This run uses the IHP SG13G2 PDK with a modified .lib file. The gates' delay, capacitance and power values were changed, so the results differ from those of the original IHP SG13G2. The other PDK files (.lef, .gds, wire RC) are unchanged.

File: src/rtl/cursor_move_engine.sv
// cursor_move_engine
// Round-robin movement engine for CHANNELS independent cursors. On every
// rising edge of the frame tick it walks through the channels in order. For
// each one it asks the shared sprite drawer to clear the old sprite, moves the
// cursor on both axes at once with clamping, and then asks for a redraw.
//
// Optional feature: define CURSOR_MOVE_ACCEL_EN to give each channel a
// saturating hold counter. The counter scales the step to 1x, 2x or 4x STEP,
// depending on how many consecutive frames that cursor has been moving.
module cursor_move_engine #(
  parameter int CHANNELS    = 2,
  parameter int X_W         = 8,
  parameter int Y_W         = 7,
  parameter int X_MIN       = 0,
  parameter int X_MAX       = 155,
  parameter int Y_MIN       = 0,
  parameter int Y_MAX       = 115,
  parameter int X_INIT      = 76,
  parameter int Y_INIT      = 56,
  parameter int STEP        = 2,
  parameter int ACCEL_TICKS = 8
) (
  input  logic                                            clk,
  input  logic                                            reset,
  input  logic                                            tick,
  input  logic [4*CHANNELS-1:0]                           btn_n,
  input  logic                                            draw_done,
  output logic [2:0]                                      state,
  output logic [((CHANNELS > 1) ? $clog2(CHANNELS) : 1)-1:0] ch_sel,
  output logic                                            clear_req,
  output logic                                            draw_req,
  output logic [X_W-1:0]                                  cur_x,
  output logic [Y_W-1:0]                                  cur_y,
  output logic [X_W*CHANNELS-1:0]                         pos_x,
  output logic [Y_W*CHANNELS-1:0]                         pos_y,
  output logic                                            overrun
);

  localparam int CH_W = (CHANNELS > 1) ? $clog2(CHANNELS) : 1;
  localparam int XE_W = X_W + 2;
  localparam int YE_W = Y_W + 2;

  localparam logic [CH_W-1:0] LAST_CH  = CH_W'(CHANNELS - 1);
  localparam logic [XE_W-1:0] X_MIN_E  = XE_W'(X_MIN);
  localparam logic [XE_W-1:0] X_MAX_E  = XE_W'(X_MAX);
  localparam logic [YE_W-1:0] Y_MIN_E  = YE_W'(Y_MIN);
  localparam logic [YE_W-1:0] Y_MAX_E  = YE_W'(Y_MAX);
  localparam logic [X_W-1:0]  X_INIT_V = X_W'(X_INIT);
  localparam logic [Y_W-1:0]  Y_INIT_V = Y_W'(Y_INIT);

  typedef enum logic [2:0] {
    IDLE  = 3'd0,
    CLEAR = 3'd1,
    MOVE  = 3'd2,
    DRAW  = 3'd3,
    NEXT  = 3'd4
  } state_t;

  state_t          state_q, state_d;
  logic [CH_W-1:0] ch_sel_q, ch_sel_d;
  logic            tick_q, tick_d;
  logic            tick_rise;
  logic            overrun_q, overrun_d;

  logic [X_W-1:0]  pos_x_q [CHANNELS];
  logic [X_W-1:0]  pos_x_d [CHANNELS];
  logic [Y_W-1:0]  pos_y_q [CHANNELS];
  logic [Y_W-1:0]  pos_y_d [CHANNELS];

  // Buttons (active-high) and position of the channel being serviced.
  logic [3:0]      btn_sel;
  logic [X_W-1:0]  x_sel;
  logic [Y_W-1:0]  y_sel;

  // Movement datapath, two guard bits wide so sums and differences never wrap.
  int              step_i;
  logic [XE_W-1:0] step_x, x_ext, x_sum, x_new;
  logic [YE_W-1:0] step_y, y_ext, y_sum, y_new;
  logic [X_W-1:0]  x_next;
  logic [Y_W-1:0]  y_next;

`ifdef CURSOR_MOVE_ACCEL_EN
  localparam int HOLD_W = $clog2(2*ACCEL_TICKS + 1);
  localparam logic [HOLD_W-1:0] HOLD_L1  = HOLD_W'(ACCEL_TICKS);
  localparam logic [HOLD_W-1:0] HOLD_SAT = HOLD_W'(2*ACCEL_TICKS);

  logic [HOLD_W-1:0] hold_q [CHANNELS];
  logic [HOLD_W-1:0] hold_d [CHANNELS];
  logic [HOLD_W-1:0] hold_sel;
  logic              any_pressed;
`endif

  // The tick history simply follows the tick level every cycle.
  always_comb begin
    tick_d    = tick;
    tick_rise = tick & ~tick_q;
  end

  // Pick out the buttons, position and hold count of the channel in service.
  always_comb begin
    btn_sel  = 4'b0000;
    x_sel    = pos_x_q[0];
    y_sel    = pos_y_q[0];
`ifdef CURSOR_MOVE_ACCEL_EN
    hold_sel = hold_q[0];
`endif
    for (int c = 0; c < CHANNELS; c++) begin
      if (ch_sel_q == CH_W'(c)) begin
        btn_sel  = ~btn_n[4*c +: 4];
        x_sel    = pos_x_q[c];
        y_sel    = pos_y_q[c];
`ifdef CURSOR_MOVE_ACCEL_EN
        hold_sel = hold_q[c];
`endif
      end
    end
  end

  // Step size: fixed by default. With acceleration it grows with the hold count.
  always_comb begin
    step_i = STEP;
`ifdef CURSOR_MOVE_ACCEL_EN
    if (hold_sel >= HOLD_SAT) begin
      step_i = 4*STEP;
    end else if (hold_sel >= HOLD_L1) begin
      step_i = 2*STEP;
    end
`endif
    step_x = XE_W'(step_i);
    step_y = YE_W'(step_i);
  end

  // Clamped move on both axes. RIGHT beats LEFT and DOWN beats UP.
  always_comb begin
    x_ext = {2'b00, x_sel};
    x_sum = x_ext + step_x;
    x_new = x_ext;
    if (btn_sel[0]) begin
      x_new = (x_sum > X_MAX_E) ? X_MAX_E : x_sum;
    end else if (btn_sel[3]) begin
      x_new = (x_ext < (X_MIN_E + step_x)) ? X_MIN_E : (x_ext - step_x);
    end
    x_next = x_new[X_W-1:0];

    y_ext = {2'b00, y_sel};
    y_sum = y_ext + step_y;
    y_new = y_ext;
    if (btn_sel[1]) begin
      y_new = (y_sum > Y_MAX_E) ? Y_MAX_E : y_sum;
    end else if (btn_sel[2]) begin
      y_new = (y_ext < (Y_MIN_E + step_y)) ? Y_MIN_E : (y_ext - step_y);
    end
    y_next = y_new[Y_W-1:0];
  end

  // Only the serviced channel changes position, and only during MOVE.
  always_comb begin
    for (int c = 0; c < CHANNELS; c++) begin
      pos_x_d[c] = pos_x_q[c];
      pos_y_d[c] = pos_y_q[c];
      if ((state_q == MOVE) && (ch_sel_q == CH_W'(c))) begin
        pos_x_d[c] = x_next;
        pos_y_d[c] = y_next;
      end
    end
  end

`ifdef CURSOR_MOVE_ACCEL_EN
  // Hold counter: counts up (saturating) while the cursor moves, cleared on idle frames.
  always_comb begin
    any_pressed = |btn_sel;
    for (int c = 0; c < CHANNELS; c++) begin
      hold_d[c] = hold_q[c];
      if ((state_q == MOVE) && (ch_sel_q == CH_W'(c))) begin
        if (!any_pressed) begin
          hold_d[c] = '0;
        end else if (hold_sel != HOLD_SAT) begin
          hold_d[c] = hold_sel + HOLD_W'(1);
        end
      end
    end
  end
`endif

  // Frame sequencing: a new frame starts only from IDLE. Ticks that arrive while busy are dropped.
  always_comb begin
    state_d   = state_q;
    ch_sel_d  = ch_sel_q;
    overrun_d = tick_rise && (state_q != IDLE);
    case (state_q)
      IDLE: begin
        if (tick_rise) begin
          state_d  = CLEAR;
          ch_sel_d = '0;
        end
      end
      CLEAR: begin
        if (draw_done) begin
          state_d = MOVE;
        end
      end
      MOVE: begin
        state_d = DRAW;
      end
      DRAW: begin
        if (draw_done) begin
          state_d = NEXT;
        end
      end
      NEXT: begin
        if (ch_sel_q == LAST_CH) begin
          state_d  = IDLE;
          ch_sel_d = '0;
        end else begin
          state_d  = CLEAR;
          ch_sel_d = ch_sel_q + CH_W'(1);
        end
      end
      default: begin
        state_d  = IDLE;
        ch_sel_d = '0;
      end
    endcase
  end

  // State, tick history and positions. Reset drops any pending request.
  always_ff @(posedge clk) begin
    if (reset) begin
      state_q   <= IDLE;
      ch_sel_q  <= '0;
      tick_q    <= 1'b1;
      overrun_q <= 1'b0;
      for (int c = 0; c < CHANNELS; c++) begin
        pos_x_q[c] <= X_INIT_V;
        pos_y_q[c] <= Y_INIT_V;
      end
    end else begin
      state_q   <= state_d;
      ch_sel_q  <= ch_sel_d;
      tick_q    <= tick_d;
      overrun_q <= overrun_d;
      for (int c = 0; c < CHANNELS; c++) begin
        pos_x_q[c] <= pos_x_d[c];
        pos_y_q[c] <= pos_y_d[c];
      end
    end
  end

`ifdef CURSOR_MOVE_ACCEL_EN
  // Hold counters start from zero after reset.
  always_ff @(posedge clk) begin
    if (reset) begin
      for (int c = 0; c < CHANNELS; c++) begin
        hold_q[c] <= '0;
      end
    end else begin
      for (int c = 0; c < CHANNELS; c++) begin
        hold_q[c] <= hold_d[c];
      end
    end
  end
`endif

  // Flatten positions for the drawer and expose the serviced channel.
  always_comb begin
    pos_x = '0;
    pos_y = '0;
    for (int c = 0; c < CHANNELS; c++) begin
      pos_x[c*X_W +: X_W] = pos_x_q[c];
      pos_y[c*Y_W +: Y_W] = pos_y_q[c];
    end
  end

  assign state     = state_q;
  assign ch_sel    = ch_sel_q;
  assign clear_req = (state_q == CLEAR);
  assign draw_req  = (state_q == DRAW);
  assign cur_x     = x_sel;
  assign cur_y     = y_sel;
  assign overrun   = overrun_q;

endmodule

File: config.mk
export PLATFORM = ihp-sg13g2
export DESIGN_NAME = cursor_move_engine
export DESIGN_NICKNAME = d
export VERILOG_FILES = /design/src/rtl/cursor_move_engine.sv
export SDC_FILE = /design/constraint.sdc
export NUM_CORES = 1
export LEC_CHECK = 0
export ABC_AREA = 1
export BUFFER_PORTS_ARGS = -buffer_cell sg13g2_buf_4
export CORE_MARGIN = 20
export CORE_UTILIZATION = 45
export DETAILED_ROUTE_END_ITERATION = 8
export GPL_ROUTABILITY_DRIVEN = 0
export LIB_FILES = /design/modified/sg13g2_stdcell_typ_1p20V_25C.lib
export PLACE_DENSITY = 0.7
export SETUP_SLACK_MARGIN = 0.1
export SLEW_MARGIN = 20
export SYNTH_ARGS = -nofsm -noshare
export SYNTH_HDL_FRONTEND = slang
export SYNTH_SLANG_ARGS = --single-unit
File: constraint.sdc
create_clock -name clk -period 1.2 [get_ports clk]
set_clock_uncertainty 0.15 [all_clocks]
set_input_delay 0.24 -clock clk [delete_from_list [all_inputs] [get_ports clk]]
set_output_delay 0.24 -clock clk [all_outputs]
set_load 0.1 [all_outputs]
File: ihp-sg13g2_excerpts/config.mk
# From ihp-sg13g2/config.mk (excerpt)
# The design's config.mk overrides what is set with ?=.
export DONT_USE_CELLS += \
sg13g2_lgcp_1 \
sg13g2_sighold \
sg13g2_slgcp_1 \
sg13g2_dfrbp_2
export IO_PLACER_V ?= Metal2
export IO_PLACER_H ?= Metal3
export MIN_ROUTING_LAYER    ?= Metal2
export MAX_ROUTING_LAYER    ?= Metal5
File: ihp-sg13g2_excerpts/tech.lef
# From ihp-sg13g2/lef/sg13g2_tech.lef (excerpt)
LAYER Metal1
  TYPE ROUTING ;
  DIRECTION HORIZONTAL ;
  PITCH 0.42 ;
  WIDTH 0.16 ;
END Metal1
LAYER Metal2
  TYPE ROUTING ;
  DIRECTION VERTICAL ;
  PITCH 0.48 ;
  WIDTH 0.20 ;
END Metal2
LAYER Metal3
  TYPE ROUTING ;
  DIRECTION HORIZONTAL ;
  PITCH 0.42 ;
  WIDTH 0.20 ;
END Metal3
LAYER Metal4
  TYPE ROUTING ;
  DIRECTION VERTICAL ;
  PITCH 0.48 ;
  WIDTH 0.20 ;
END Metal4
LAYER Metal5
  TYPE ROUTING ;
  DIRECTION HORIZONTAL ;
  PITCH 0.42 ;
  WIDTH 0.20 ;
END Metal5
# From ihp-sg13g2/lef/sg13g2_stdcell.lef (excerpt)
SITE CoreSite
  CLASS CORE ;
  SIZE 0.48 BY 3.78 ;
END CoreSite
File: ihp-sg13g2_excerpts/setRC.tcl
# From ihp-sg13g2/setRC.tcl (excerpt)
# kohm/um and pF/um, for estimates until the routed wires are extracted.
set_layer_rc -layer Metal2 -resistance 2.53519E-03 -capacitance 1.69121E-04
set_layer_rc -layer Metal3 -resistance 1.54329E-03 -capacitance 1.82832E-04
set_layer_rc -layer Metal4 -resistance 6.31424E-04 -capacitance 1.66454E-04
set_layer_rc -layer Metal5 -resistance 6.84051E-04 -capacitance 8.57431E-05
set_wire_rc -signal -resistance 2.07259E-03 -capacitance 1.73072E-04
set_wire_rc -clock -resistance 2.48603E-03 -capacitance 1.44812E-04
File: ihp-sg13g2_excerpts/modified/cells.lib
/* modified .lib (not the original values) */
/* Excerpt of the modified library that the flow read. It holds, for a selection of cell families,
   the type with the most total area after synthesis (run 1). Some cells of the worst setup path
   after synthesis (run 1) are included. Delay tables are given for some arcs of that path, cut to
   the rows and columns near its slews and loads. The other tables are samples, cut to their first
   index points. Everything else is left out. */
/* /design/modified/sg13g2_stdcell_typ_1p20V_25C.lib (modified) */
library (sg13g2_stdcell_typ_1p20V_25C) {
  delay_model : table_lookup;
  capacitive_load_unit (1,pf);
  leakage_power_unit : "1pW";
  time_unit : "1ns";
  voltage_unit : "1V";
  input_threshold_pct_fall : 50;
  input_threshold_pct_rise : 50;
  nom_voltage : 1.2;
  output_threshold_pct_fall : 50;
  output_threshold_pct_rise : 50;
  slew_lower_threshold_pct_fall : 20;
  slew_lower_threshold_pct_rise : 20;
  slew_upper_threshold_pct_fall : 80;
  slew_upper_threshold_pct_rise : 80;
  power_lut_template (POWER_7x7ds1) {
    variable_1 : input_transition_time;
    variable_2 : total_output_net_capacitance;
  }
  lu_table_template (TIMING_DELAY_7x7ds1) {
    variable_1 : input_net_transition;
    variable_2 : total_output_net_capacitance;
  }
  power_lut_template (passive_POWER_7x1ds1) {
    variable_1 : input_transition_time;
  }
  cell (sg13g2_a21oi_1) {
    area : 9.072;
    cell_leakage_power : 225.52;
    pin (Y) {
      direction : "output";
      function : "!((A1*A2)+B1)";
      timing () {
        related_pin : "A1";
        timing_sense : negative_unate;
        timing_type : combinational;
        cell_fall (TIMING_DELAY_7x7ds1) {
          index_1 ("0.0186, 0.0966, 0.174");
          index_2 ("0.001, 0.0234, 0.039");
          values ( \
            "0.037118, 0.12622, 0.186405", \
            "0.0645146, 0.16571, 0.226438", \
            "0.0816543, 0.200442, 0.264548" \
          );
        }
      }
    }
    pin (A1) {
      direction : "input";
      capacitance : 0.00370712;
      rise_capacitance : 0.00367268;
      fall_capacitance : 0.00374156;
    }
    pin (A2) {
      direction : "input";
      capacitance : 0.00375087;
      rise_capacitance : 0.00380786;
      fall_capacitance : 0.00369389;
    }
    pin (B1) {
      direction : "input";
      capacitance : 0.0035403;
      rise_capacitance : 0.00362702;
      fall_capacitance : 0.00345358;
    }
  }
  cell (sg13g2_and3_1) {
    area : 12.7008;
    cell_leakage_power : 307.99;
    pin (X) {
      direction : "output";
      function : "(A*B*C)";
      timing () {
        related_pin : "A";
        timing_sense : positive_unate;
        timing_type : combinational;
        cell_rise (TIMING_DELAY_7x7ds1) {
          index_1 ("0.0186, 0.0966");
          index_2 ("0.001, 0.0234");
          values ( \
            "0.0674253, 0.124131", \
            "0.091275, 0.148363" \
          );
        }
      }
    }
    pin (A) {
      direction : "input";
      capacitance : 0.00296679;
      rise_capacitance : 0.00295846;
      fall_capacitance : 0.00297511;
    }
    pin (B) {
      direction : "input";
      capacitance : 0.00294186;
      rise_capacitance : 0.00299114;
      fall_capacitance : 0.00289258;
    }
    pin (C) {
      direction : "input";
      capacitance : 0.0029513;
      rise_capacitance : 0.00301463;
      fall_capacitance : 0.00288797;
    }
  }
  cell (sg13g2_buf_16) {
    area : 45.36;
    cell_leakage_power : 3698.99;
    pin (X) {
      direction : "output";
      function : "A";
      timing () {
        related_pin : "A";
        timing_sense : positive_unate;
        timing_type : combinational;
        cell_rise (TIMING_DELAY_7x7ds1) {
          index_1 ("0.3294, 0.6408");
          index_2 ("0.001, 0.3744, 0.624");
          values ( \
            "0.0997958, 0.152731, 0.180955", \
            "0.131515, 0.191102, 0.218904" \
          );
        }
      }
    }
    pin (A) {
      direction : "input";
      capacitance : 0.0161974;
      rise_capacitance : 0.016469;
      fall_capacitance : 0.0159258;
    }
  }
  cell (sg13g2_dfrbpq_1) {
    area : 48.9888;
    cell_leakage_power : 678.986;
    pin (Q) {
      direction : "output";
      function : "IQ";
      timing () {
        related_pin : "CLK";
        timing_sense : non_unate;
        timing_type : rising_edge;
        cell_rise (TIMING_DELAY_7x7ds1) {
          index_1 ("0.0186, 0.0966, 0.174");
          index_2 ("0.0648, 0.108, 0.18");
          values ( \
            "0.276128, 0.374153, 0.537478", \
            "0.30721, 0.405299, 0.568728", \
            "0.328141, 0.4262, 0.589564" \
          );
        }
      }
    }
    pin (CLK) {
      direction : "input";
      capacitance : 0.00288047;
      rise_capacitance : 0.00308812;
      fall_capacitance : 0.0026382;
      internal_power () {
        rise_power (passive_POWER_7x1ds1) {
          index_1 ("0.0186, 0.0966");
          values ( \
            "0.00596527, 0.00575667" \
          );
        }
      }
    }
    pin (D) {
      direction : "input";
      capacitance : 0.0014764;
      rise_capacitance : 0.00146591;
      fall_capacitance : 0.00148691;
    }
    pin (RESET_B) {
      direction : "input";
      capacitance : 0.00529013;
      rise_capacitance : 0.00530045;
      fall_capacitance : 0.00528152;
    }
    ff (IQ,IQN) {
      clear : "RESET_B'";
      clocked_on : "CLK";
      next_state : "D";
    }
  }
  cell (sg13g2_inv_1) {
    area : 5.4432;
    cell_leakage_power : 105.845;
    pin (Y) {
      direction : "output";
      function : "!(A)";
    }
    pin (A) {
      direction : "input";
      capacitance : 0.00421515;
      rise_capacitance : 0.00429122;
      fall_capacitance : 0.00413909;
    }
  }
  cell (sg13g2_inv_4) {
    area : 10.8864;
    pin (Y) {
      direction : "output";
      function : "!(A)";
      timing () {
        related_pin : "A";
        timing_sense : negative_unate;
        timing_type : combinational;
        cell_fall (TIMING_DELAY_7x7ds1) {
          index_1 ("0.0186, 0.0966, 0.174");
          index_2 ("0.001, 0.0936");
          values ( \
            "0.00927082, 0.0411052", \
            "0.0182288, 0.0670759", \
            "0.0227623, 0.0864274" \
          );
        }
      }
    }
    pin (A) {
      direction : "input";
      capacitance : 0.016495;
      rise_capacitance : 0.0167908;
      fall_capacitance : 0.0161991;
    }
  }
  cell (sg13g2_mux2_1) {
    area : 18.144;
    cell_leakage_power : 672.505;
    pin (X) {
      direction : "output";
      function : "(!S*A0)+(S*A1)";
      timing () {
        related_pin : "A0";
        timing_sense : positive_unate;
        timing_type : combinational;
        cell_rise (TIMING_DELAY_7x7ds1) {
          index_1 ("0.0186, 0.0966, 0.174");
          index_2 ("0.001, 0.0234");
          values ( \
            "0.043547, 0.0824729", \
            "0.0631221, 0.102231", \
            "0.0764428, 0.116044" \
          );
        }
      }
    }
    pin (A0) {
      direction : "input";
      capacitance : 0.00408741;
      rise_capacitance : 0.00414982;
      fall_capacitance : 0.00402498;
    }
    pin (A1) {
      direction : "input";
      capacitance : 0.00424038;
      rise_capacitance : 0.00430254;
      fall_capacitance : 0.00417821;
    }
    pin (S) {
      direction : "input";
      capacitance : 0.00742396;
      rise_capacitance : 0.00749199;
      fall_capacitance : 0.00735592;
    }
  }
  cell (sg13g2_nand2_1) {
    area : 7.2576;
    cell_leakage_power : 174.678;
    pin (Y) {
      direction : "output";
      function : "!(A*B)";
      internal_power () {
        related_pin : "B";
        rise_power (POWER_7x7ds1) {
          index_1 ("0.0186, 0.0966");
          index_2 ("0.001, 0.0234, 0.039");
          values ( \
            "0.0013427, 0.00144426, 0.00142727", \
            "0.0012377, 0.00135056, 0.00135414" \
          );
        }
      }
    }
    pin (A) {
      direction : "input";
      capacitance : 0.00317452;
      rise_capacitance : 0.0032204;
      fall_capacitance : 0.00312864;
    }
    pin (B) {
      direction : "input";
      capacitance : 0.00327593;
      rise_capacitance : 0.00340563;
      fall_capacitance : 0.00314622;
    }
  }
  cell (sg13g2_nand2_2) {
    area : 10.8864;
    pin (Y) {
      direction : "output";
      function : "!(A*B)";
      timing () {
        related_pin : "A";
        timing_sense : negative_unate;
        timing_type : combinational;
        cell_fall (TIMING_DELAY_7x7ds1) {
          index_1 ("0.0186, 0.0966");
          index_2 ("0.078, 0.1296");
          values ( \
            "0.150138, 0.234773", \
            "0.182637, 0.267402" \
          );
        }
      }
    }
    pin (A) {
      direction : "input";
      capacitance : 0.00615078;
      rise_capacitance : 0.00625264;
      fall_capacitance : 0.00604893;
    }
    pin (B) {
      direction : "input";
      capacitance : 0.00628444;
      rise_capacitance : 0.00654754;
      fall_capacitance : 0.00602135;
    }
  }
  cell (sg13g2_nor2_1) {
    area : 7.2576;
    cell_leakage_power : 152.579;
    pin (Y) {
      direction : "output";
      function : "!(A+B)";
      internal_power () {
        related_pin : "B";
        rise_power (POWER_7x7ds1) {
          index_1 ("0.0186, 0.0966");
          index_2 ("0.001, 0.0234, 0.039");
          values ( \
            "0.00188939, 0.00224278, 0.0022449", \
            "0.00181883, 0.00202853, 0.00205858" \
          );
        }
      }
    }
    pin (A) {
      direction : "input";
      capacitance : 0.00374004;
      rise_capacitance : 0.00370498;
      fall_capacitance : 0.00377509;
    }
    pin (B) {
      direction : "input";
      capacitance : 0.00359044;
      rise_capacitance : 0.00368111;
      fall_capacitance : 0.00349977;
    }
  }
  cell (sg13g2_nor3_1) {
    area : 9.072;
    pin (Y) {
      direction : "output";
      function : "!(A+B+C)";
      timing () {
        related_pin : "A";
        timing_sense : negative_unate;
        timing_type : combinational;
        cell_rise (TIMING_DELAY_7x7ds1) {
          index_1 ("0.0186, 0.0966, 0.174");
          index_2 ("0.001, 0.0234, 0.039");
          values ( \
            "0.0537366, 0.192921, 0.288499", \
            "0.071638, 0.212089, 0.307966", \
            "0.0825097, 0.227278, 0.323306" \
          );
        }
      }
    }
    pin (A) {
      direction : "input";
      capacitance : 0.00370351;
      rise_capacitance : 0.00365326;
      fall_capacitance : 0.00375374;
    }
    pin (B) {
      direction : "input";
      capacitance : 0.00371738;
      rise_capacitance : 0.00370556;
      fall_capacitance : 0.00372921;
    }
    pin (C) {
      direction : "input";
      capacitance : 0.00356547;
      rise_capacitance : 0.0036607;
      fall_capacitance : 0.00347025;
    }
  }
  cell (sg13g2_o21ai_1) {
    area : 9.072;
    cell_leakage_power : 324.198;
    pin (Y) {
      direction : "output";
      function : "!((A1+A2)*B1)";
      timing () {
        related_pin : "A1";
        timing_sense : negative_unate;
        timing_type : combinational;
        cell_rise (TIMING_DELAY_7x7ds1) {
          index_1 ("0.0186, 0.0966, 0.174");
          index_2 ("0.001, 0.0234, 0.039");
          values ( \
            "0.0561469, 0.187847, 0.278027", \
            "0.0800926, 0.215067, 0.305484", \
            "0.0956626, 0.238363, 0.329111" \
          );
        }
      }
    }
    pin (A1) {
      direction : "input";
      capacitance : 0.00485503;
      rise_capacitance : 0.00498842;
      fall_capacitance : 0.00472164;
    }
    pin (A2) {
      direction : "input";
      capacitance : 0.00481046;
      rise_capacitance : 0.00507966;
      fall_capacitance : 0.00454127;
    }
    pin (B1) {
      direction : "input";
      capacitance : 0.00462187;
      rise_capacitance : 0.00475145;
      fall_capacitance : 0.00449228;
    }
  }
  cell (sg13g2_tiehi) {
    area : 7.2576;
    cell_leakage_power : 141.681;
    pin (L_HI) {
      direction : "output";
      function : "1";
    }
  }
  cell (sg13g2_xnor2_1) {
    area : 14.5152;
    cell_leakage_power : 414.854;
    pin (Y) {
      direction : "output";
      function : "!(A^B)";
      timing () {
        related_pin : "A";
        timing_sense : non_unate;
        timing_type : combinational;
        cell_rise (TIMING_DELAY_7x7ds1) {
          index_1 ("0.0186, 0.0966, 0.174");
          index_2 ("0.001, 0.0234");
          values ( \
            "0.0375333, 0.128626", \
            "0.0565371, 0.150822", \
            "0.0683426, 0.169993" \
          );
        }
      }
    }
    pin (A) {
      direction : "input";
      capacitance : 0.00787051;
      rise_capacitance : 0.00791697;
      fall_capacitance : 0.00782404;
    }
    pin (B) {
      direction : "input";
      capacitance : 0.00712363;
      rise_capacitance : 0.00715345;
      fall_capacitance : 0.00709381;
    }
  }
}
The following results are with the modified .lib, not the original.
# After elaboration in Yosys (flattened, before gate mapping)
# Memories as Yosys holds them, arrays and structs flattened.
# Index checks and enable logic that the tools add are counted.
# totals
register_bits	6
mem_bits_rw	30
input_bits	12
out_inout_bits	52
word_cells	70
n_memories	2
# memory_table
memory	depth	width	rd	rd_ports_with_merged_regs	wr	line	rtl
pos_x_q	2	8	2	0	2	65	logic [X_W-1:0] pos_x_q [CHANNELS];
pos_y_q	2	7	2	0	2	67	logic [Y_W-1:0] pos_y_q [CHANNELS];
# op_classes
n_addsub	5
magnitude_cmp	4
n_eq_ne	7
mux	30
bitwise_logic	10
reduce_logical	8
# op_table
op	count
$mux 8	9
$mux 7	9
$pmux 3 s5	1
$add 8x2->9 const B	1
$gt 9x8->1 const B	1
$mux 3	3
$add 7x2->8 const B	1
$gt 8x7->1 const B	1
$lt 8x2->1 const B	1
$not 4->4	2
$sub 8x2->8 const B	1
$lt 7x2->1 const B	1
$sub 7x2->7 const B	1
$eq 3x2->1 const B	2
$mux 1	6
$ne 2x2->1 const B	3
$mux 4	1
$or 1x1->1	4
$eq 3x1->1 const B	1
$eq 3x3->1 const B	1
$logic_and 1x1->1	3
$logic_not 3->1	1
$not 1->1	3
$pmux 1 s3	1
other kinds (6)	6

# Logic depth before layout (Yosys ltp)
# Gate-level depths: netlist (run 1).
# An unclocked memory read counts as a cell.
# depth
depth_word	8
depth_mapped	16
mapped_depth_nobuf	15

# Worst setup path after synthesis (run 1)
# No wires, ideal clock.
# synth_path
path_kind	flip-flop to flip-flop
from	reg ch_sel_q (netlist: ch_sel)
to	mem pos_x_q[0][5]
setup_time_ps	96
arrival_ps	1299
t_required_ps	954
setup_slack_ps	-345
stages_incl_launch_ff	14
n_path_buf	1
synth_period_minus_slack_ps	1545
path_cell_list	dfrbpq_1 > buf_16 > inv_4 > nand2_2 > nand2_2 > nor2_1 > inv_1 > nor2_2 > nand2_1 > inv_1 > a21oi_1 > nor3_1 > nor3_1 > nor2b_1
# synth_rtl
item	line	rtl
start, declared	60	logic [CH_W-1:0] ch_sel_q, ch_sel_d;
start signal, assigned	239	ch_sel_q <= ch_sel_d;
end, declared	65	

# The excerpt's cells in the synthesized netlist (run 1)
# synth_cells_by_type
cell_type	count	area_um2
dfrbpq_1	36	1763.6
nor2_1	67	486.3
nand2_1	64	464.5
o21ai_1	25	226.8
a21oi_1	23	208.7
inv_1	35	190.5
nor3_1	16	145.2
nand2_2	12	130.6
buf_16	2	90.7
xnor2_1	5	72.6
mux2_1	2	36.3
and3_1	2	25.4
inv_4	1	10.9
tiehi	1	7.3
types not in the excerpt (16)	81	816.4
all cells	372	4675.6

# Slew, load and delay along the worst setup path after synthesis (run 1)
# No wires, ideal clock.
# synth_launch
path_kind	flip-flop to flip-flop
launch_clock_arrival_ns	0.0000
# synth_path_arcs
cell_type	arc	edges	in_slew_ns	fanout	output_load_pF	cell_delay_ns
dfrbpq_1	CLK to Q	rise to rise	0.0000	2	0.1165	0.3859
buf_16	A to X	rise to rise	0.3906	10	0.0608	0.1147
inv_4	A to Y	rise to fall	0.0292	7	0.0295	0.0210
nand2_2	A to Y	fall to rise	0.0172	1	0.0062	0.0213
nand2_2	A to Y	rise to fall	0.0524	6	0.1219	0.2363
nor2_1	B to Y	fall to rise	0.2770	2	0.0080	0.0996
inv_1	A to Y	rise to fall	0.0868	2	0.0102	0.0388
nor2_2	B to Y	fall to rise	0.0282	3	0.0138	0.0514
nand2_1	A to Y	rise to fall	0.0528	3	0.0147	0.0790
inv_1	A to Y	fall to rise	0.0749	1	0.0037	0.0252
a21oi_1	A1 to Y	rise to fall	0.0197	1	0.0038	0.0485
nor3_1	A to Y	fall to rise	0.0688	2	0.0074	0.1053
nor3_1	B to Y	rise to fall	0.0933	1	0.0035	0.0433
nor2b_1	A to Y	fall to rise	0.0298	1	0.0015	0.0290
# synth_capture
arrival_ns	1.2993
t_required_ns	0.9542
setup_slack_ns	-0.3451

The following results are with the modified .lib, not the original.
==> flow_metrics.py, run 1 <==
metrics = {
    "run_status": {
        "outcome": "completed",
    },
    "sta": {
        "maxClockFrequency_mhz": 865,
        "final_hold_viol_count": 0,
        "drv_fanout": 0,
        "relSlewSlack_pct": 94.2,
        "period_minus_slack_ns": 1.16,
        "period_share_pct": 96.3,
        "setup-violations-final": 0,
        "timing.final.max_slew_violations": 0,
        "tightestPinTransition_ns": 0.145,
        "grt_setup_unrepaired": "true",
        "hold-worst-slack_ns": 0.0532,
    },
    "routing": {
        "drt.antenna.violating_nets": 0,
        "route.detailed.vias_per_inst": 5.20,
        "wl_mm": 12.4,
        "dr_wl_metal4_um": 490,
        "first_iter_violations": 208,
        "metal3RoutedLength_mm": 5.25,
        "route.vias.total": 2931,
        "routed_wire_length_per_instance_um": 22.0,
        "drt_drc_violations_left": 0,
        "drtPass1Iterations": 4,
        "route.layer.metal2.wl_mm": 6.67,
    },
    "power_and_ir_drop": {
        "report.power.total_w": 0.00601,
        "p_leak_nw": 532,
        "power_density_nw_per_um2": 825,
        "peakVddDrop_mv": 11.0,
    },
    "cells_and_area": {
        "final_layout_size_suffix_gt1_share_pct": 41.7,
        "n_fill_cell": 483,
        "layout.cells.non_filler": 564,
        "fin_util_pct": 72.9,
        "insertedDiodeCount": 0,
        "syn2layout_area_growth_pct": 55.9,
        "final_net_count": 571,
    },
    "worst_setup_path": {
        "worst_setup_path_start_kind": "flop",
        "startpoint": "ch_sel$_SDFFE_PP0P_",
        "setup.worst_path.class": "reg2reg",
        "reg2reg_from": "ch_sel$_SDFFE_PP0P_",
        "reg2regPathDepth": 14,
        "critical_path.endpoint_type": "flop",
        "worst-endpoint-required_ns": 1.10,
        "worstPathMaxFanout": 4,
        "worstSetupEndpoint": "pos_x_q[0][13]$_SDFFE_PP0P_",
        "critical_path_arrival_ns": 1.06,
        "worst_r2r_endpoint": "pos_x_q[0][13]$_SDFFE_PP0P_",
        "setup.reg_to_reg.worst_slack_ns": 0.04,
    },
    "floorplan": {
        "num_rows": 26,
        "die_height_um": 142,
        "die_width_um": 142,
        "start_util_pct": 46.8,
        "fp.dieArea_um2": 20100,
        "tapcell.inserted": 0,
        "core_area_um2": 10000,
        "io_pins": 64,
    },
    "hold_path": {
        "min_delay_path_class": "in2reg",
    },
    "synth": {
        "synth_top_cell_area_share_pct": 37.7,
        "syn_area_per_cell_um2": 12.6,
        "yosysTopAreaCell": "sg13g2_dfrbpq_1",
        "synthesis.area_um2": 4680,
        "postSynth.topFlopCell": "sg13g2_dfrbpq_1",
        "synth-seq-cells": 36,
        "synthesis.yosys.warnings": 1,
        "synth.area.top_cells": "sg13g2_dfrbpq_1 (38%), sg13g2_nor2_1 (10%), sg13g2_nand2_1 (9.9%)",
        "synthDistinctLibCells": 30,
        "synth_cells": 372,
        "synth_sequential_area_ratio_pct": 37.7,
    },
    "grt": {
        "grt_pass1_wl_mm": 18.5,
        "grtUsagemetal4_pct": 0,
        "groute.usage.overall_pct": 8.28,
        "gr-usage-metal3_pct": 12.9,
        "grt-ovfl-total": 0,
        "use_metal2_pct": 21.3,
        "grt.busiest_layer": "Metal2",
        "grt_pass1_vias": 2914,
        "grt_max_degree": 9,
        "grt_antenna_before_repair": 0,
    },
    "clock_tree": {
        "clock_tree.htree_level_count": 3,
        "cts_hold_buffers": 0,
        "ctsLongestPathBuffers": 2,
        "ctsRootBufferMaster": "sg13g2_buf_4",
        "tritoncts_sinks": 36,
        "clk_pin_slew_worst_paths_ns": 0.03,
        "cts_tree": "done",
        "cts_made_buffers": 9,
        "clock_latency_ns": 0.14,
    },
    "placed_design": {
        "port-buffer-count": 63,
        "place_inst": 490,
        "post-dp-hpwl_mm": 9.13,
    },
    "run": {
        "maxCapViolCount": 0,
    },
}
cells in the final DEF (no fill, tap or decap), types with 2 or more instances in the layout:
master / n
sg13g2_nor3_2: 9
sg13g2_dfrbpq_1: 16
sg13g2_buf_16: 5
sg13g2_buf_1: 66
sg13g2_nor2b_1: 6
sg13g2_xnor2_1: 5
sg13g2_nand2_1: 36
sg13g2_buf_2: 14
sg13g2_and3_1: 2
sg13g2_nand2_2: 40
sg13g2_tiehi: 36
sg13g2_a22oi_1: 3
sg13g2_mux2_2: 2
sg13g2_nand3_1: 11
sg13g2_buf_8: 12
sg13g2_nand2b_2: 8
sg13g2_o21ai_1: 25
sg13g2_nor2_1: 48
sg13g2_dfrbpq_2: 20
sg13g2_nand2b_1: 21
sg13g2_inv_1: 24
sg13g2_a21oi_2: 8
sg13g2_nor2_2: 31
sg13g2_inv_4: 3
sg13g2_a21oi_1: 15
sg13g2_nor2b_2: 2
sg13g2_nor3_1: 9
sg13g2_inv_2: 8
sg13g2_buf_4: 72
through the flow:
stage          TNS [ns]  cell area, µm²  setup WS [ns]
2_1_floorplan     -3.39            5090         -0.165
3_5_place_dp    -0.0854            6060        -0.0238
4_1_cts               0            6740         0.0664
5_1_grt         -0.0168            7290        -0.0134
3_3_place_gp     -0.113            6060        -0.0464
6_report              0            7290         0.0445
layout make-up:
| class | count | area, µm² | area share (%) |
|---|---|---|---|
| Clock buffer | 16 | 205 | 2.81 |
| Multi-Input combinational cell | 287 | 2830 | 38.8 |
| Sequential cell | 36 | 1800 | 24.7 |
| Timing Repair Buffer | 153 | 1960 | 26.8 |
| Inverter | 36 | 240 | 3.29 |
| Tie cell | 36 | 261 | 3.58 |
flip-flops by register name, indices dropped and copies added, names as in the netlist:
name     count
ch_sel       1
overrun      1
pos_x_q     16
pos_y_q     14
state        3
tick_q       1
synthesized netlist by cell type, types with 2 or more instances:
cell type,n
sg13g2_a21oi_1,23
sg13g2_a22oi_1,3
sg13g2_and3_1,2
sg13g2_buf_1,7
sg13g2_buf_16,2
sg13g2_buf_2,2
sg13g2_dfrbpq_1,36
sg13g2_inv_1,35
sg13g2_mux2_1,2
sg13g2_nand2_1,64
sg13g2_nand2_2,12
sg13g2_nand2b_1,27
sg13g2_nand2b_2,2
sg13g2_nand3_1,11
sg13g2_nor2_1,67
sg13g2_nor2_2,12
sg13g2_nor2b_1,8
sg13g2_nor3_1,16
sg13g2_nor3_2,2
sg13g2_o21ai_1,25
sg13g2_xnor2_1,5
critical path, cell delays in order (launching register included):
cell	delay, ns
sg13g2_dfrbpq_2	0.19
sg13g2_buf_8	0.07
sg13g2_nand2_2	0.03
sg13g2_nand2_2	0.04
sg13g2_buf_2	0.05
sg13g2_nand2_2	0.06
sg13g2_nor2_2	0.06
sg13g2_nand2_2	0.05
sg13g2_nand2_2	0.03
sg13g2_nand2_2	0.04
sg13g2_nor2_2	0.06
sg13g2_nor2b_2	0.03
sg13g2_nor3_2	0.12
sg13g2_nor3_2	0.05
sg13g2_nor2b_1	0.03
worst min-delay path by stage:
stage / slack [ns] / cells past startpoint / startpoint / end
floorplan: 0.10 / 2 / tick_q$_SDFF_PP1_ / overrun$_SDFF_PP0_
global placement: 0.11 / 2 / state[1]$_SDFFE_PP0P_ / state[1]$_SDFFE_PP0P_
detailed placement: 0.11 / 2 / state[1]$_SDFFE_PP0P_ / state[1]$_SDFFE_PP0P_
CTS: 0.05 / 2 / reset / overrun$_SDFF_PP0_
global route: 0.04 / 2 / reset / overrun$_SDFF_PP0_
finish: 0.05 / 2 / reset / overrun$_SDFF_PP0_
power breakdown:
| part | switching [W] | internal [W] |
|---|---|---|
| clock network | 0.000332 | 0.000332 |
| registers | 0.000149 | 0.00103 |
| logic | 0.00291 | 0.00126 |
| total | 0.00339 | 0.00262 |
per-layer routing:
metal / share of wire (%) / vias up
Metal5: 0 / -
Metal4: 3.9 / 0
Metal3: 42 / 85
Metal2: 54 / 1288
Metal1: - / 1558
logic make-up after synthesis:
group / share of synthesized area [%]
compound gates: 10.6
buf+inv: 8.23
simple gates: 40.6
mux: 1.20
xor+xnor: 1.55
other cells: 0.155
flops: 37.7
repair_timing:
item,CTS,global route
setup buffers,35,23
endpoints found under the setup margin,38,42
pin swaps,21,30
gates resized for setup,41,59
hold endpoints to repair,0,0
Note: power is estimated with default switching activity, not from simulation.
==> inputs of run 2 (changes only) <==
--- a/config.mk
+++ b/config.mk
@@ -6,13 +6,13 @@
 export NUM_CORES = 1
 export LEC_CHECK = 0
 export ABC_AREA = 1
-export BUFFER_PORTS_ARGS = -buffer_cell sg13g2_buf_4
+export BUFFER_PORTS_ARGS = -buffer_cell sg13g2_buf_2
 export CORE_MARGIN = 20
 export CORE_UTILIZATION = 45
 export DETAILED_ROUTE_END_ITERATION = 8
 export GPL_ROUTABILITY_DRIVEN = 0
 export LIB_FILES = /design/modified/sg13g2_stdcell_typ_1p20V_25C.lib
-export PLACE_DENSITY = 0.7
+export PLACE_DENSITY = 0.73
 export SETUP_SLACK_MARGIN = 0.1
 export SLEW_MARGIN = 20
 export SYNTH_ARGS = -nofsm -noshare
==> constraint.sdc (replaced) <==
create_clock -name clk -period 1.05 [get_ports clk]
set_clock_uncertainty 0.15 [all_clocks]
set_input_delay 0.21 -clock clk [delete_from_list [all_inputs] [get_ports clk]]
set_output_delay 0.21 -clock clk [all_outputs]
set_load 0.1 [all_outputs]
The following results are with the modified .lib, not the original.
==> run 2 against run 1 <==
  * The run now ends with setup timing unresolved
  * Largest cell class unchanged
  * Clock power is 14% higher
  * Cell area is 12% higher
  * Setup slack got worse by 0.24 ns
  * Combinational power increased by 38%
  * Clock-buffer cell count stayed put
  * Largest power group unchanged
  * Total power rose by 30%
  * Via count rose by 21%
  * Routed wire length grew 26%
  * Highest routed layer is now Metal5
  * Worst hold slack got worse by 0.019 ns
  * Utilization up 8.9 points
  * Die area unchanged
==> flow_metrics.py, run 2 (synthesis gave the netlist of run 1 again) <==
metrics = {
    "sta": {
        "final_hold_viol_count": 0,
        "maxClockFrequency_mhz": 805,
        "timing.final.max_slew_violations": 0,
        "hold-worst-slack_ns": 0.0347,
        "drv_fanout": 0,
        "relSlewSlack_pct": 93.2,
        "setup-violations-final": 39,
        "timing.final.ws_setup_ns": -0.192,
        "period_share_pct": 118,
        "fin_setup_tns_ns": -4.65,
        "grt_setup_unrepaired": "true",
        "tightestPinTransition_ns": 0.170,
        "period_minus_slack_ns": 1.24,
    },
    "routing": {
        "route.vias.total": 3537,
        "drtPass1Iterations": 5,
        "route.detailed.vias_per_inst": 5.61,
        "first_iter_violations": 394,
        "drt_drc_violations_left": 0,
        "drt.antenna.violating_nets": 0,
        "routed_wire_length_per_instance_um": 24.7,
        "wl_mm": 15.6,
    },
    "power_and_ir_drop": {
        "portion_of_total_power_attributed_to_sequential_cells_pct": 17.1,
        "switching_share_pct": 54.8,
        "power_density_nw_per_um2": 958,
        "proportion_of_power_drawn_by_the_clock_network_pct": 9.7,
        "p_int_w": 0.00354,
        "power.combinational.fraction_pct": 73.2,
        "p_leak_nw": 490,
        "peakVddDrop_mv": 10.2,
        "netSwitchingPower_w": 0.00430,
    },
    "grt": {
        "grt_antenna_before_repair": 0,
        "grt_pass1_vias": 3154,
        "grt_max_degree": 9,
        "groute.usage.overall_pct": 8.93,
        "grt_pass1_wl_mm": 20.0,
        "grt-ovfl-total": 0,
    },
    "placed_design": {
        "place_inst": 558,
        "detailed_place.area_um2": 6540,
        "port-buffer-count": 63,
        "post-dp-hpwl_mm": 9.41,
        "pre_cts_ws_ns": -0.0850,
    },
    "cells_and_area": {
        "final_layout_size_suffix_gt1_share_pct": 45.3,
        "insertedDiodeCount": 0,
        "post-route-cell-area_um2": 8180,
        "n_fill_cell": 341,
        "layout.cells.most_common_list": "sg13g2_buf_1 (94), sg13g2_buf_2 (83), sg13g2_nand2_2 (44)",
        "most_frequent_standard_cell_in_the_layout_excluding_fill_and_tap_cells": "sg13g2_buf_1",
        "number_of_flip_flops_in_the_largest_register": 16,
        "syn2layout_area_growth_pct": 75.0,
        "layout.cells.non_filler": 631,
        "largest_register": "pos_x_q",
        "final_net_count": 638,
    },
    "floorplan": {
        "num_rows": 26,
        "die_height_um": 142,
        "tapcell.inserted": 0,
        "fp.dieArea_um2": 20100,
        "core_area_um2": 10000,
        "start_util_pct": 46.8,
        "die_width_um": 142,
        "io_pins": 64,
    },
    "worst_setup_path": {
        "startpoint": "ch_sel$_SDFFE_PP0P_",
        "critical_path_buf_inv_count": 6,
        "setup.reg_to_reg.worst_slack_ns": -0.19,
        "critical_path.endpoint_type": "flop",
        "crit_chain": "buf_2 -> buf_8 -> nor2_2 -> nand2b_1 -> buf_1 -> buf_2 -> nor2_2 -> nand3_1 -> buf_1 -> buf_1 -> nand2b_1 -> o21ai_1 -> nor2_1 -> nor2_1",
        "worst-endpoint-required_ns": 0.94,
        "worst_r2r_endpoint": "pos_y_q[0][7]$_SDFFE_PP0P_",
        "reg2regPathDepth": 14,
        "worst_setup_path_start_kind": "flop",
        "setup.worst_path.class": "reg2reg",
        "reg2reg_from": "ch_sel$_SDFFE_PP0P_",
        "critical_path_arrival_ns": 1.13,
        "worstPathMaxFanout": 8,
        "timing.critical_path.max_delay_family": "simple AND/OR/NAND/NOR gates",
        "worst_path_most_repeated_cell": "sg13g2_buf_1",
        "critical_path.slowest_cell": "sg13g2_dfrbpq_2",
        "crit_path_max_incr_delay_ns": 0.18,
    },
    "clock_tree": {
        "cts_tree": "done",
        "cts_hold_buffers": 0,
        "clk_pin_slew_worst_paths_ns": 0.03,
        "ctsRootBufferMaster": "sg13g2_buf_4",
        "tritoncts_sinks": 36,
        "clock_tree.htree_level_count": 3,
        "ctsLongestPathBuffers": 2,
        "cts_made_buffers": 9,
        "clock_latency_ns": 0.14,
    },
    "hold_path": {
        "min_path_cells": 2,
        "min_delay_path_class": "in2reg",
        "capture_endpoint_of_the_worst_hold_path": "ch_sel$_SDFFE_PP0P_",
        "hold_path.startpoint": "reset",
    },
    "run_status": {
        "violations": "setup timing",
        "outcome": "finished, violations left",
    },
    "run": {
        "maxCapViolCount": 0,
    },
}
run 2: cell count changes in the layout (fill, tap and decap cells not counted), moves of 6 or more:
cell and delta:
sg13g2_nor2_2 +6, sg13g2_buf_8 +11, sg13g2_buf_2 +69, sg13g2_buf_4 -52, sg13g2_buf_16 +11, sg13g2_buf_1 +28
sg13g2_nor2_1 -6
run 2: how the worst max path moves through the flow:
stage                                   to  slack [ns]  depth (start not counted)
4_1_cts                           cur_y[4]       -0.07                          8
6_report        pos_y_q[0][7]$_SDFFE_PP0P_       -0.19                         14
3_5_place_dp   pos_x_q[0][13]$_SDFFE_PP0P_       -0.08                         12
2_1_floorplan   pos_x_q[0][3]$_SDFFE_PP1P_       -0.31                         16
5_1_grt         pos_y_q[0][7]$_SDFFE_PP0P_       -0.25                         14
3_3_place_gp    pos_x_q[0][0]$_SDFFE_PP0P_        -0.1                         12
run 2: metrics by stage:
stage,power (W),util [%]
3_5_place_dp,0.00569,65.4
5_1_grt,0.00817,81.8
2_1_floorplan,0.00441,-
3_3_place_gp,0.00563,65.4
4_1_cts,0.00711,75.5
6_report,0.00784,81.8
run 2: power groups by stage:
stage	combinational, W	sequential (W)	clock, W
after global routing	0.00597	0.00137	0.000824
after floorplan	0.00228	0.00213	0
after CTS	0.00501	0.00134	0.000766
final	0.00574	0.00134	0.000758
after global placement	0.00430	0.00133	0
after detailed placement	0.00435	0.00134	0
run 2: timing repair:
action / in CTS / in global routing
setup endpoints to repair: 47 / 49
setup buffers: 34 / 23
pin swaps: 22 / 34
resized for setup: 87 / 61
run 2: final cells by class:
class                      count  area (µm²)  share of cell area, %
tie                           36         261                   3.19
sequential                    36        1800                   22.0
timing repair buffer         220        2780                   34.0
clock buffer                  16         210                   2.57
inverter                      36         276                   3.37
multi-input combinational    287        2850                   34.8
run 2: metal layers:
| metal | part of all wire [%] | wire length (µm) | global-route usage, % | up-vias |
|---|---|---|---|---|
| Metal1 | - | - | - | 1689 |
| Metal2 | 52 | 8070 | 24.0 | 1605 |
| Metal3 | 37 | 5750 | 13.0 | 241 |
| Metal4 | 11 | 1780 | 0.117 | 2 |
| Metal5 | 0.064 | 10 | 0 | - |
==> inputs of run 3 (changes only) <==
--- a/config.mk
+++ b/config.mk
@@ -5,7 +5,6 @@
 export SDC_FILE = /design/constraint.sdc
 export NUM_CORES = 1
 export LEC_CHECK = 0
-export ABC_AREA = 1
 export BUFFER_PORTS_ARGS = -buffer_cell sg13g2_buf_2
 export CORE_MARGIN = 20
 export CORE_UTILIZATION = 45
The following results are with the modified .lib, not the original.
==> run 3 against run 2 <==
  * Non-clock buffer count grew 26
  * Critical endpoint is now pos_x_q[0][13]$_SDFFE_PP0P_
  * Maximum frequency shrank 0.15%
  * The run still ends with setup timing unresolved
  * Critical path depth shrank 4
  * Clock power shrank 4.4%
  * Sequential power shrank 24%
  * Worst hold slack gained 0.012 ns
  * Critical path type unchanged
  * Sequential share of layout area grew 1.2 points
  * Setup slack lost 0.0018 ns
  * Largest power group is now sequential cells
  * Flip-flop and latch count is the same
  * Final cell count shrank 3.3%
  * Total power shrank 70%
==> flow_metrics.py, run 3 <==
metrics = {
    "run_status": {
        "outcome": "finished, violations left",
        "violations": "setup timing",
    },
    "cells_and_area": {
        "syn2layout_area_growth_pct": 66.3,
        "layout.cells.most_common_list": "sg13g2_buf_1 (122), sg13g2_buf_2 (91), sg13g2_tiehi (36)",
        "largest_register": "pos_x_q",
        "number_of_flip_flops_in_the_largest_register": 16,
        "final_layout_size_suffix_gt1_share_pct": 36.9,
        "most_frequent_standard_cell_in_the_layout_excluding_fill_and_tap_cells": "sg13g2_buf_1",
        "final_net_count": 618,
        "insertedDiodeCount": 0,
        "n_fill_cell": 419,
    },
    "floorplan": {
        "num_rows": 26,
        "io_pins": 64,
        "fp.dieArea_um2": 20200,
        "tapcell.inserted": 0,
        "die_height_um": 142,
        "die_width_um": 142,
        "core_area_um2": 10000,
        "start_util_pct": 46.9,
    },
    "sta": {
        "period_share_pct": 118,
        "hold-worst-slack_ns": 0.0467,
        "timing.final.ws_setup_ns": -0.194,
        "tightestPinTransition_ns": 0.189,
        "setup-violations-final": 41,
        "relSlewSlack_pct": 92.5,
        "fin_setup_tns_ns": -3.83,
        "final_hold_viol_count": 0,
        "period_minus_slack_ns": 1.24,
        "timing.final.max_slew_violations": 0,
        "maxClockFrequency_mhz": 804,
        "drv_fanout": 0,
        "grt_setup_unrepaired": "true",
    },
    "synth": {
        "synth-seq-cells": 36,
        "postSynth.topFlopCell": "sg13g2_dfrbpq_1",
        "yosys-top-cells-count": "sg13g2_dfrbpq_1 (36), sg13g2_a21oi_1 (30), sg13g2_nor2_1 (30)",
        "synth_top_cell_area_share_pct": 37.6,
        "syn_area_per_cell_um2": 14.1,
        "synth_sequential_area_ratio_pct": 37.6,
        "synthesis.area_um2": 4690,
        "synth.area.top_cells": "sg13g2_dfrbpq_1 (38%), sg13g2_mux2_1 (7.0%), sg13g2_a21oi_1 (5.8%)",
        "yosysTopAreaCell": "sg13g2_dfrbpq_1",
        "synthDistinctLibCells": 31,
        "synthMostInstantiatedCell": "sg13g2_dfrbpq_1",
        "synthesis.yosys.warnings": 1,
        "synth_cells": 332,
    },
    "worst_setup_path": {
        "critical_path_arrival_ns": 1.14,
        "critical_path.slowest_cell": "sg13g2_dfrbpq_2",
        "reg2regPathDepth": 10,
        "timing.critical_path.max_delay_family": "compound AO/OA/AOI/OAI gates",
        "reg2reg_from": "ch_sel$_SDFFE_PP0P_",
        "critical_path.endpoint_type": "flop",
        "worstPathMaxFanout": 6,
        "worst_r2r_endpoint": "pos_x_q[0][13]$_SDFFE_PP0P_",
        "crit_chain": "buf_4 -> buf_8 -> nand3b_1 -> buf_1 -> buf_1 -> o21ai_1 -> a221oi_1 -> buf_2 -> nand3b_1 -> a21oi_1",
        "worst-endpoint-required_ns": 0.94,
        "worst_setup_path_start_kind": "flop",
        "setup.worst_path.class": "reg2reg",
        "setup.reg_to_reg.worst_slack_ns": -0.19,
        "startpoint": "ch_sel$_SDFFE_PP0P_",
        "critical_path_buf_inv_count": 5,
        "crit_path_max_incr_delay_ns": 0.17,
    },
    "clock_tree": {
        "ctsLongestPathBuffers": 2,
        "clk_pin_slew_worst_paths_ns": 0.03,
        "tritoncts_sinks": 36,
        "clock_tree.htree_level_count": 3,
        "ctsRootBufferMaster": "sg13g2_buf_4",
        "clock_latency_ns": 0.14,
        "cts_made_buffers": 9,
        "cts_tree": "done",
    },
    "power_and_ir_drop": {
        "portion_of_total_power_attributed_to_sequential_cells_pct": 43.4,
        "switching_share_pct": 34.8,
        "netSwitchingPower_w": 0.000817,
        "peakVddDrop_mv": 4.94,
        "power.combinational.fraction_pct": 25.8,
        "proportion_of_power_drawn_by_the_clock_network_pct": 30.8,
        "p_int_w": 0.00153,
        "p_leak_nw": 483,
        "power_density_nw_per_um2": 301,
    },
    "routing": {
        "wl_mm": 15.3,
        "first_iter_violations": 448,
        "routed_wire_length_per_instance_um": 25.0,
        "route.vias.total": 3670,
        "drt_drc_violations_left": 0,
        "drt.antenna.violating_nets": 0,
        "route.detailed.vias_per_inst": 6.02,
        "drtPass1Iterations": 5,
    },
    "grt": {
        "grt_antenna_before_repair": 0,
        "grt-ovfl-total": 0,
        "groute.usage.overall_pct": 9.58,
        "grt_pass1_vias": 3304,
        "grt_pass1_wl_mm": 21.7,
        "grt_max_degree": 9,
    },
    "hold_path": {
        "hold_path.startpoint": "tick",
        "capture_endpoint_of_the_worst_hold_path": "tick_q$_SDFF_PP1_",
        "min_delay_path_class": "in2reg",
        "min_path_cells": 2,
    },
    "placed_design": {
        "post-dp-hpwl_mm": 11.0,
        "pre_cts_ws_ns": -0.125,
        "port-buffer-count": 63,
    },
    "run": {
        "maxCapViolCount": 0,
    },
}
==> run 3: worst max path at each step <==
stage / to / depth (start not counted) / slack, ns
5_1_grt: pos_x_q[0][13]$_SDFFE_PP0P_ / 10 / -0.21
4_1_cts: pos_x_q[0][4]$_SDFFE_PP0P_ / 8 / -0.1
6_report: pos_x_q[0][13]$_SDFFE_PP0P_ / 10 / -0.19
2_1_floorplan: cur_x[0] / 4 / -0.37
3_3_place_gp: pos_x_q[0][6]$_SDFFE_PP1P_ / 10 / -0.10
3_5_place_dp: pos_y_q[0][12]$_SDFFE_PP1P_ / 9 / -0.13
==> run 3: layer usage <==
layer | wire length [µm] | global-route usage, % | share of wire, % | vias up
Metal4 | 1270 | 0.235 | 8.3 | 3
Metal2 | 7940 | 25.9 | 52 | 1684
Metal1 | - | - | - | 1747
Metal3 | 6020 | 13.7 | 39 | 236
Metal5 | 15 | 0 | 0.098 | -
==> run 3: kinds of logic after synthesis <==
group | share of synthesized area, %
flip-flops | 37.6
buffers and inverters | 5.03
multiplexers | 6.97
AO/OA/AOI/OAI | 19.8
AND/OR/NAND/NOR | 29.5
other | 0.155
XOR/XNOR | 0.929
==> run 3: through the flow <==
step / total power (W) / utilization (%) / cell area (µm²) / cells
floorplan: 0.00140 / - / 5260 / 367
detailed placement: 0.00157 / 68.1 / 6810 / 557
global route: 0.00244 / 78.0 / 7800 / 610
CTS: 0.00232 / 74.9 / 7500 / 596
global placement: 0.00155 / 68.1 / 6810 / 557
finish: 0.00235 / 78.0 / 7800 / 610
==> run 3: timing repair <==
action	in CTS	in global routing
hold buffers	0	0
setup buffers	24	14
endpoints found under the setup margin	49	48
resized for setup	44	35
pin swaps	24	32
==> run 3: area by class of cell <==
class	instances	area [µm²]	area share (%)
multi-input cells	266	2930	37.6
repair buffers	246	2520	32.3
flip-flops and latches	36	1810	23.2
tie cells	36	261	3.35
clock buffers	15	192	2.47
inverters	11	81.6	1.05
==> run 3: worst reg2reg max path, stage by stage, from the launching register on <==
cell and delay, ns:
sg13g2_dfrbpq_2 0.17, sg13g2_buf_4 0.06, sg13g2_buf_8 0.05, sg13g2_nand3b_1 0.11, sg13g2_buf_1 0.06, sg13g2_buf_1 0.05, sg13g2_o21ai_1 0.15, sg13g2_a221oi_1 0.12
sg13g2_buf_2 0.07, sg13g2_nand3b_1 0.08, sg13g2_a21oi_1 0.08
==> run 3: power groups by stage <==
stage	Clock (W)	Combinational, W	Sequential, W
finish	0.000725	0.000606	0.00102
global route	0.000782	0.000641	0.00102
CTS	0.000729	0.000576	0.00102
detailed placement	0	0.000542	0.00103
global placement	0	0.000530	0.00102
floorplan	0	0.000293	0.00110
